`src/rtl/uart_rx_ctrl_if.sv`:
```
// uart_rx_ctrl_if: serial line input and CPU-side data/status signals of the UART receiver.
interface uart_rx_ctrl_if;
    logic       UART_RX;
    logic       rd_ack;
    logic [7:0] rx_data;
    logic       rx_valid;
    logic       rx_status;
    logic       frame_err;
    logic       overrun;
    modport master (
        output UART_RX, rd_ack,
        input  rx_data, rx_valid, rx_status, frame_err, overrun
    );
    modport slave (
        input  UART_RX, rd_ack,
        output rx_data, rx_valid, rx_status, frame_err, overrun
    );
endinterface

```
`src/rtl/uart_rx_ctrl.sv`:
```
// uart_rx_ctrl: 8N1 UART receiver, 16x oversampled, LSB first, with sticky status/overrun flags.
module uart_rx_ctrl #(
    parameter int CLK_FREQ = 100_000_000,
    parameter int BAUD     = 9600
) (
    input logic           sys_clk,
    input logic           reset,
    uart_rx_ctrl_if.slave bus
);
    localparam int DIV = CLK_FREQ / (BAUD * 16);
    localparam int TW  = (DIV > 1) ? $clog2(DIV) : 1;
    typedef enum logic [2:0] {IDLE, START, DATA, STOP, BREAK} state_t;
    state_t        state_q, state_d;
    logic [1:0]    sync_q;
    logic [TW-1:0] tick_q, tick_d;
    logic [3:0]    samp_q, samp_d;
    logic [2:0]    bit_q, bit_d;
    logic [7:0]    sh_q, sh_d, data_q, data_d;
    logic          status_q, status_d, ovr_q, ovr_d;
    logic          rx_s, tick, done, ferr;
    assign rx_s = sync_q[1];
    assign tick = tick_q == TW'(DIV - 1);
    always_comb begin
        state_d = state_q;
        tick_d  = tick ? '0 : tick_q + TW'(1);
        samp_d  = tick ? samp_q + 4'd1 : samp_q;
        bit_d   = bit_q;
        sh_d    = sh_q;
        done    = 1'b0;
        ferr    = 1'b0;
        case (state_q)
            IDLE: if (!rx_s) begin
                state_d = START;
                tick_d  = '0;
                samp_d  = '0;
            end
            START: if (tick && samp_q == 4'd7) begin
                state_d = rx_s ? IDLE : DATA;
                samp_d  = '0;
                bit_d   = '0;
            end
            DATA: if (tick && samp_q == 4'd15) begin
                sh_d[bit_q] = rx_s;
                bit_d       = bit_q + 3'd1;
                state_d     = (bit_q == 3'd7) ? STOP : DATA;
            end
            STOP: if (tick && samp_q == 4'd15) begin
                done    = rx_s;
                ferr    = !rx_s;
                state_d = rx_s ? IDLE : BREAK;
            end
            BREAK: state_d = rx_s ? IDLE : BREAK;
            default: state_d = IDLE;
        endcase
    end
    // A completing byte beats a simultaneous rd_ack; overrun only sets when the old byte was unread.
    assign data_d   = done ? sh_q : data_q;
    assign status_d = done ? 1'b1 : (bus.rd_ack ? 1'b0 : status_q);
    assign ovr_d    = done ? (ovr_q | (status_q & ~bus.rd_ack)) : (bus.rd_ack ? 1'b0 : ovr_q);
    always_ff @(posedge sys_clk or posedge reset) begin
        if (reset) begin
            state_q  <= IDLE;
            sync_q   <= 2'b11;
            tick_q   <= '0;
            samp_q   <= '0;
            bit_q    <= '0;
            sh_q     <= '0;
            data_q   <= '0;
            status_q <= 1'b0;
            ovr_q    <= 1'b0;
        end else begin
            state_q  <= state_d;
            sync_q   <= {sync_q[0], bus.UART_RX};
            tick_q   <= tick_d;
            samp_q   <= samp_d;
            bit_q    <= bit_d;
            sh_q     <= sh_d;
            data_q   <= data_d;
            status_q <= status_d;
            ovr_q    <= ovr_d;
        end
    end
    assign bus.rx_data   = data_q;
    assign bus.rx_valid  = done;
    assign bus.rx_status = status_q;
    assign bus.frame_err = ferr;
    assign bus.overrun   = ovr_q;
endmodule
```
`src/flat_wrapper.sv`:
```
// flat-port wrapper written by rule: the top's interface ports become plain ports
module uart_rx_ctrl_flat 
#(
    parameter int CLK_FREQ = 100_000_000,
    parameter int BAUD     = 9600
)
  (sys_clk, reset, bus_UART_RX, bus_rd_ack, bus_rx_data, bus_rx_valid, bus_rx_status, bus_frame_err, bus_overrun);
  uart_rx_ctrl_if bus_i ();
  input logic sys_clk;
  input logic reset;
  input wire logic [$bits(bus_i.UART_RX)-1:0] bus_UART_RX;
  input wire logic [$bits(bus_i.rd_ack)-1:0] bus_rd_ack;
  output wire logic [$bits(bus_i.rx_data)-1:0] bus_rx_data;
  output wire logic [$bits(bus_i.rx_valid)-1:0] bus_rx_valid;
  output wire logic [$bits(bus_i.rx_status)-1:0] bus_rx_status;
  output wire logic [$bits(bus_i.frame_err)-1:0] bus_frame_err;
  output wire logic [$bits(bus_i.overrun)-1:0] bus_overrun;
  assign bus_i.UART_RX = bus_UART_RX;
  assign bus_i.rd_ack = bus_rd_ack;
  assign bus_rx_data = bus_i.rx_data;
  assign bus_rx_valid = bus_i.rx_valid;
  assign bus_rx_status = bus_i.rx_status;
  assign bus_frame_err = bus_i.frame_err;
  assign bus_overrun = bus_i.overrun;
  uart_rx_ctrl #(.CLK_FREQ(CLK_FREQ), .BAUD(BAUD)) u_core (.sys_clk(sys_clk), .reset(reset), .bus(bus_i));
endmodule
```
`config.mk`:
```
export PLATFORM = asap7
export DESIGN_NAME = uart_rx_ctrl_flat
export DESIGN_NICKNAME = d
export VERILOG_FILES = /design/src/rtl/uart_rx_ctrl_if.sv /design/src/rtl/uart_rx_ctrl.sv /design/src/flat_wrapper.sv
export SDC_FILE = /design/constraint.sdc
export NUM_CORES = 1
export LEC_CHECK = 0
export BUFFER_PORTS_ARGS = -buffer_cell BUFx2_ASAP7_75t_R
export CORE_ASPECT_RATIO = 0.8
export CORE_UTILIZATION = 42
export CORNER = TC
export DETAILED_ROUTE_END_ITERATION = 10
export GPL_TIMING_DRIVEN = 0
export RECOVER_POWER = 100
export SETUP_SLACK_MARGIN = 30.0
export SLEW_MARGIN = 25
export SYNTH_ARGS = -nofsm -noshare
export SYNTH_HDL_FRONTEND = slang
export SYNTH_SLANG_ARGS = --single-unit
```
`constraint.sdc`:
```
# times in ps, capacitances in fF
create_clock -name sys_clk -period 490 [get_ports sys_clk]
set_clock_uncertainty 10 [all_clocks]
set_input_delay 49 -clock sys_clk [delete_from_list [all_inputs] [get_ports sys_clk]]
set_output_delay 49 -clock sys_clk [all_outputs]
set_load 0.5 [all_outputs]
```
Word-level counts from Yosys, hierarchy flattened
Index checks and enable logic that the tools add are counted.
- add/subtract/negate cells: 3
- divide/modulo/power cells: 0
- shift operators: 0
- bitwise logic cells: 3
- multiply operators: 0
- equality and inequality tests: 12
- order comparisons: 2
- mux-type cells: 28
- reduce and logical (&&, ||, !) cells: 10
- operators by type and width (operator ; count):
    $mux 10 ; 3
    $mux 3 ; 7
    $pmux 3 s5 ; 1
    $mux 4 ; 3
    $add 10x1->10 const B ; 1
    $eq 10x10->1 const B ; 1
    $mux 1 ; 9
    $bwmux 8 ; 1
    $pmux 4 s2 ; 1
    $eq 3x2->1 const B ; 2
    $eq 3x3->1 const B ; 2
    $ne 2x1->1 const B ; 3
    $pmux 3 s2 ; 1
    $add 4x1->4 const B ; 1
    $eq 4x3->1 const B ; 1
    $eq 4x4->1 const B ; 1
    $lt 3x4->1 const B ; 1
    $reduce_and 4->1 ; 1
    $reduce_bool 2->1 ; 2
    $add 3x1->3 const B ; 1
    $demux 1 s3 ; 1
    $eq 3x1->1 const B ; 1
    $ge 3x1->1 const B ; 1
    $logic_and 1x1->1 ; 3
    9 further kinds ; 9
- memories: 0
- input port bits: 4
- output and inout bits: 12
- memory bits (writable): 0
- word-level logic and storage cells: 67
- flip-flop bits (word level): 40
- ROM bits: 0
- latch bits: 0

Longest topological paths before layout
Gate-level depths: netlist (run 1).
- word-level depth: 5
- mapped depth: 6
- gate-level depth less buffers: 5

Worst setup path before layout (run 1)
OpenSTA, ideal clock, no wires.
- path type: reg-to-reg
- from: register u_core.samp_q[3]
- to: register u_core.sh_q[2]
- cell stages (with the launch flop): 6
- buffers on the path: 0
- arrival: 271.5 ps
- required time: 455.8 ps
- setup slack: 184.3 ps
- cell sequence: DFFASRHQNx1 OR4x1 OR4x1 OR5x1 OR3x1 AOI21x1
- cells in the longest elaborated chain, start to end: 3
- RTL lines (what ; RTL line ; RTL):
    from (decl) ; uart_rx_ctrl.sv:16 ; logic [3:0] samp_q, samp_d;
    from (signal assigned) ; uart_rx_ctrl.sv:75 ; samp_q <= samp_d;
    $eq 4x4->1 ; uart_rx_ctrl.sv:42 ; DATA: if (tick && samp_q == 4'd15) begin
    $logic_and 1x1->1 ; uart_rx_ctrl.sv:42 ;
    $reduce_and 2->1 (no source line) ; - ;
    to (signal assigned) ; uart_rx_ctrl.sv:67 ; sh_q <= '0;
    to (signal assigned) ; uart_rx_ctrl.sv:77 ; sh_q <= sh_d;
    to (decl) ; uart_rx_ctrl.sv:18 ; logic [7:0] sh_q, sh_d, data_q, data_d;
No other way between the ends.
A chain may end at the register's enable or synchronous reset.

Worst setup path in the final report (run 1)
- from: register u_core.tick_q[8]
- to: output bus_rx_valid
- cells in the longest elaborated chain, start to end: 4
- RTL lines (what ; RTL line ; RTL):
    from (decl) ; uart_rx_ctrl.sv:15 ; logic [TW-1:0] tick_q, tick_d;
    from (signal assigned) ; uart_rx_ctrl.sv:74 ; tick_q <= tick_d;
    $eq 10x10->1 ; uart_rx_ctrl.sv:22 ; assign tick = tick_q == TW'(DIV - 1);
    $logic_and 1x1->1 ; uart_rx_ctrl.sv:47 ; STOP: if (tick && samp_q == 4'd15) begin
    $mux 1 ; uart_rx_ctrl.sv:47 ;
    $mux 1 ; uart_rx_ctrl.sv:31 ; case (state_q)
    to (decl) ; flat_wrapper.sv:14 ; output wire logic [$bits(bus_i.rx_valid)-1:0] bus_rx_valid;
No other way between the ends.

==> impl_metrics.toml, run 1 <==
[run_status]
status = "finished clean"

[worst_setup_path]
critPathCaptureType = "output pin"
critPathMaxFanout = 9
cp-start-kind = "flip-flop"
r2r_slack_ps = 159
critPathKind = "reg -> out"
cp-endpoint = "bus_rx_valid"
r2r_end = "u_core.bus.rx_data[1]$_DFFE_PP0P_"
cp_data_required_time_ps = 431
worst-r2r-cell-count = 6
cp_data_arrival_time_ps = 353
crit_start = "u_core.tick_q[8]$_DFF_PP0_"
rr_startpoint = "u_core.samp_q[0]$_DFF_PP0_"

[layout]
drive_gt1_frac = 0.239
nNetsFinal = 284
antenna_cells = 0
syn2layout_area_growth_pct = 16.5
fillers = 417
final_cell_mix = "DFFASRHQNx1, TIEHIx1, BUFx2"
design_area_um2 = 36.5

[route]
drc = 0
ant_nets = 0
viasPerCell = 6.28
route.m3.wl_um = 234
dr.pass1.iters = 4
m2_length_um = 237
drt_iter0_markers = 33
routedWlPerCell_um = 1.53
wl_m4_um = 36
num_vias = 2111
finalWirelength_um = 514

[logic_synthesis]
yosys-top-cells-area = "DFFASRHQNx1, AOI21x1, NAND2x1"
syn_area_per_cell_um2 = 0.146
synth_top_area_frac = 0.484
yosys_register_bits = 40
synth_top_area_cell = "DFFASRHQNx1"
synth_cell_types = 33
synth-main-ff-cell = "DFFASRHQNx1"
synthCells = 214
ys_seq_area_frac = 0.484
syn-cell-area_um2 = 31.3
yosys_warnings = 1
ys_async_sr_fraction = 1.00

[clock_network]
postCtsSetupBuffers = 0
clkTransAtPathRegs_ps = 39
cts_tree = "built"
cts-root-buf = "BUFx2"
h-tree-depth = 2
cts_buffers = 5
clk_latency_ps = 55
cts_buffer_depth = 2
clock-sinks = 40

[global_route]
gr-total-overflow = 0
grt_pass1_wl_um = 848
grt_max_degree = 22
grt_pass1_vias = 1811
grt_util_all_layers = 0.0569

[sta]
slew_violations = 0
tightest_slew_ps = 177
setup_tns_ps = 0
timing.fmax_mhz = 2430
hold_violations = 0
grt_setup_unrepaired = "no"
post-route-period-util = 0.841
slew_headroom = 0.446
setup_ws_ps = 77.8
finalSetupViolCount = 0
timing.hold.ws_ps = 5.20
period_needed_ps = 412

[power]
powerDensity_mw_per_mm2 = 2880
leakage_uw = 0.0272
ir_drop_mv = 0.782
total_power_uw = 105

[min_path]
min-delay-path-class = "in -> reg"
hold_start = "bus_rd_ack"

[die]
std_cell_rows = 28
io_pins = 16
start_util = 0.431
dieArea_um2 = 113
core_area_um2 = 72.7
fp.dieW_um = 11.7
die_h_um = 9.72

[placed_design]
placed_area_um2 = 36.0
gp_congestion = 0.521
hpwl_um = 375
port_buffers = 15
dpl_worst_slack_ps = 171

[job]
drv_cap = 0
-- state kept, by name (all words and copies together) (netlist names) --
signal	flops
u_core.state_q	3
u_core.sync_q	2
u_core.bus.overrun	1
u_core.bus.rx_data	8
u_core.sh_q	8
u_core.samp_q	4
u_core.tick_q	10
u_core.bus.rx_status	1
u_core.bit_q	3
-- layout make-up --
class | instances | area, um2 | area share
Tie cell | 40 | 1.75 | 0.0480
Buffer | 7 | 0.627 | 0.0172
Sequential cell | 40 | 15.2 | 0.416
Multi-Input combinational cell | 139 | 14.1 | 0.387
Tap cell | 56 | 1.63 | 0.0448
Inverter | 27 | 1.21 | 0.0332
Clock buffer | 5 | 0.365 | 0.0100
Clock inverter | 2 | 0.146 | 0.00400
Timing Repair Buffer | 20 | 1.46 | 0.0400
-- report_power, final --
group          internal, uW  switching, uW
sequential             55.0         0.0637
clock                  12.2           31.6
combinational          1.13           5.08
total                  68.4           36.7
-- per-layer routing --
metal,vias to the layer above,global-route usage,part of all wire
M1,830,-,-
M2,1195,0.150,0.46
M3,75,0.100,0.46
M4,11,0.0170,0.070
M5,0,0.0131,0.0097
M6,0,0,0
M7,-,0,0
-- synthesized netlist by cell type, drive strengths merged (3+ instances only) --
cell type / n
AND2: 15
AND3: 13
AND4: 6
AND5: 4
AO21: 5
AOI21: 15
BUF: 7
DFFASRHQN: 40
INV: 27
NAND2: 17
NOR2: 11
OA21: 4
OA211: 3
OAI21: 4
OAI22: 3
OR2: 3
OR3: 12
OR4: 12
OR5: 6
XNOR2: 3
-- cells by family after synthesis --
group,after synthesis,synth area share
and+or+nand+nor,100,0.305
DFF,40,0.484
AOI/OAI and AO/OA,35,0.128
buffers and inverters,34,0.0605
xor gates and xnor gates,4,0.0210
other,1,0.00140
-- how the worst min path moves through the flow --
stage	end	slack, ps	cells past startpoint
detailed placement	u_core.sync_q[1]$_DFF_PP1_	37	1
finish	u_core.bus.rx_status$_DFFE_PP0P_	5	3
CTS	u_core.bus.rx_status$_DFFE_PP0P_	3	3
floorplan	u_core.sync_q[0]$_DFF_PP1_	29	0
global placement	u_core.sync_q[1]$_DFF_PP1_	37	1
global route	u_core.bus.rx_status$_DFFE_PP0P_	1	3
-- stage by stage --
stage	utilization	cells
detailed placement	0.496	325
global route	0.502	336
finish	0.502	336
floorplan	-	253
global placement	0.492	324
CTS	0.507	336
-- worst max-delay path: stages (launching register included) --
cell and delay (ps):
DFFASRHQNx1 76, INVx1 13, OR4x1 60, OR4x1 59
NOR2x1 53, BUFx2 35
-- repair_timing --
item	4_1_cts	5_1_grt
hold buffers	4	0
endpoints found under the hold margin	11	0
resized for setup	0	0
No activity file was read; power rests on OpenSTA's default activity.
==> inputs of run 2 (changes only) <==
- clock period: 490 -> 398 ps (I/O delays scaled with it)
==> run 2 against run 1 <==
Against the previous run: flip-flop and latch count did not move; utilization rose by 0.80 points; global-route usage rose by 0.16 points; total power rose by 23%; clock-buffer cell count did not move; register-to-register slack got worse by 91 ps; clock power rose by 23%; combinational power rose by 26%; via count rose by 1.3%; sequential power rose by 23%; largest power group unchanged; highest routed layer unchanged.
==> impl_metrics.toml, run 2 (synthesized netlist as in run 1, its figures left out) <==
[run_status]
status = "finished clean"

[worst_setup_path]
crit_top_cell = "OR4x1"
r2r_end = "u_core.bus.rx_data[1]$_DFFE_PP0P_"
crit_chain = "INVx1 > OR4x1 > OR4x1 > NOR2x2 > BUFx2"
crit_start = "u_core.tick_q[6]$_DFF_PP0_"
cp-start-kind = "flip-flop"
critPathMaxFanout = 9
cp_data_required_time_ps = 348
cp_data_arrival_time_ps = 302
crit_slowest_cell = "DFFASRHQNx1"
r2r_slack_ps = 68
critPathCaptureType = "output pin"
worst-r2r-cell-count = 6
critPathKind = "reg -> out"
slowest_delay_ps = 76
rr_startpoint = "u_core.samp_q[0]$_DFF_PP0_"
cp-endpoint = "bus_rx_valid"

[route]
wl_m4_um = 39
drt_iter0_markers = 31
num_vias = 2139
top_layer = "M5"
viasPerCell = 6.25
ant_nets = 0
drc = 0
m2_length_um = 237
finalWirelength_um = 525
routedWlPerCell_um = 1.54
dr.pass1.iters = 4
route.m3.wl_um = 241

[power]
internal_power_uw = 84.3
p_comb_frac = 0.060
seqPwrFrac = 0.523
clockPowerShare = 0.416
p_sw_frac = 0.350
ir_drop_mv = 0.962
powerDensity_mw_per_mm2 = 3500
leakage_uw = 0.0284
p_switching_uw = 45.3

[die]
std_cell_rows = 28
core_area_um2 = 72.7
io_pins = 16
start_util = 0.431
dieArea_um2 = 113
fp.dieW_um = 11.7
die_h_um = 9.72

[sta]
tightest_slew_ps = 175
setup_tns_ps = 0
period_needed_ps = 352
finalSetupViolCount = 0
timing.fmax_mhz = 2840
slew_violations = 0
slew_headroom = 0.452
hold_violations = 0
grt_setup_unrepaired = "no"
post-route-period-util = 0.885

[clock_network]
cts_buffer_depth = 2
clkTransAtPathRegs_ps = 35
clk_latency_ps = 55
cts_buffers = 5
cts-root-buf = "BUFx2"
cts_tree = "built"
h-tree-depth = 2
clock-sinks = 40
cts_resized = 0

[min_path]
min-delay-path-class = "in -> reg"

[layout]
nNetsFinal = 290
antenna_cells = 0
layout.cells.non_filler = 342
top_register = "u_core.tick_q"
fillers = 418
final_cell_mix = "DFFASRHQNx1, TIEHIx1, BUFx2"
drive_gt1_frac = 0.259
syn2layout_area_growth_pct = 18.4
largest_reg_flops = 10

[global_route]
grt_util_all_layers = 0.0584
grt_max_degree = 22
grt_pass1_vias = 1845
grt_pass1_wl_um = 870
gr-total-overflow = 0

[job]
drv_cap = 0

[placed_design]
port_buffers = 15
hpwl_um = 375
gp_congestion = 0.521
dp.cells = 325
-- run 2: cell count changes in the layout (fill, tap and decap cells not counted), sizes merged --
cell,before,now
BUF,32,38
-- run 2: worst min-delay path by stage --
stage / startpoint / end / slack, ps / depth (start not counted)
6_report: bus_UART_RX / u_core.sync_q[0]$_DFF_PP1_ / 4 / 3
3_5_place_dp: bus_UART_RX / u_core.sync_q[0]$_DFF_PP1_ / 35 / 1
5_1_grt: bus_UART_RX / u_core.sync_q[0]$_DFF_PP1_ / 0.3 / 3
3_3_place_gp: bus_UART_RX / u_core.sync_q[0]$_DFF_PP1_ / 35 / 1
2_1_floorplan: bus_UART_RX / u_core.sync_q[0]$_DFF_PP1_ / 19 / 0
4_1_cts: bus_UART_RX / u_core.sync_q[0]$_DFF_PP1_ / 3 / 3
-- run 2: power by group through the flow --
stage          clock (uW)  combinational, uW  sequential, uW
2_1_floorplan           0               5.57            70.5
3_3_place_gp            0               6.78            70.5
3_5_place_dp            0               7.68            70.5
4_1_cts              55.5               8.52            67.8
5_1_grt              58.8               8.54            67.8
6_report             54.0               7.84            67.9
-- run 2: metrics by stage --
stage / hold slack [ps] / util / worst slack (ps) / total power [uW] / instance area (um2)
global placement: 35.3 / 0.492 / 76.7 / 77.3 / 35.7
detailed placement: 35.3 / 0.496 / 78.6 / 78.2 / 36.0
floorplan: 19.4 / - / 92.3 / 76.1 / 33.0
global route: 0.266 / 0.510 / 30.5 / 135 / 37.0
CTS: 2.89 / 0.514 / 50.9 / 132 / 37.3
finish: 4.27 / 0.510 / 45.8 / 130 / 37.0
-- run 2: metal layers --
| metal | up-vias | track usage |
|---|---|---|
| M6 | 0 | 0 |
| M7 | - | 0 |
| M2 | 1201 | 0.155 |
| M3 | 82 | 0.102 |
| M5 | 0 | 0.0131 |
| M1 | 843 | - |
| M4 | 13 | 0.0170 |
-- run 2: final cells by class --
cell class                 count  area, um2  area share
sequential                    40       15.2       0.409
multi-input combinational    139       14.2       0.383
timing repair buffer          26       1.94      0.0523
tie                           40       1.75      0.0472
tap                           56       1.63      0.0441
inverter                      27       1.21      0.0327
buffer                         7      0.671      0.0181
clock buffer                   5      0.365     0.00984
clock inverter                 2      0.146     0.00394
-- run 2: repair_timing --
item / CTS / global route
hold endpoints to repair: 23 / 0
setup buffers: 5 / 0
hold buffers: 5 / 0
endpoints found under the setup margin: 1 / 0
-- run 2: worst max-delay path: cells and delay by family (launching register included) --
family	cells	cell delay (ps)
buffers and inverters	2	34
DFF	1	76
and+or+nand+nor	3	138
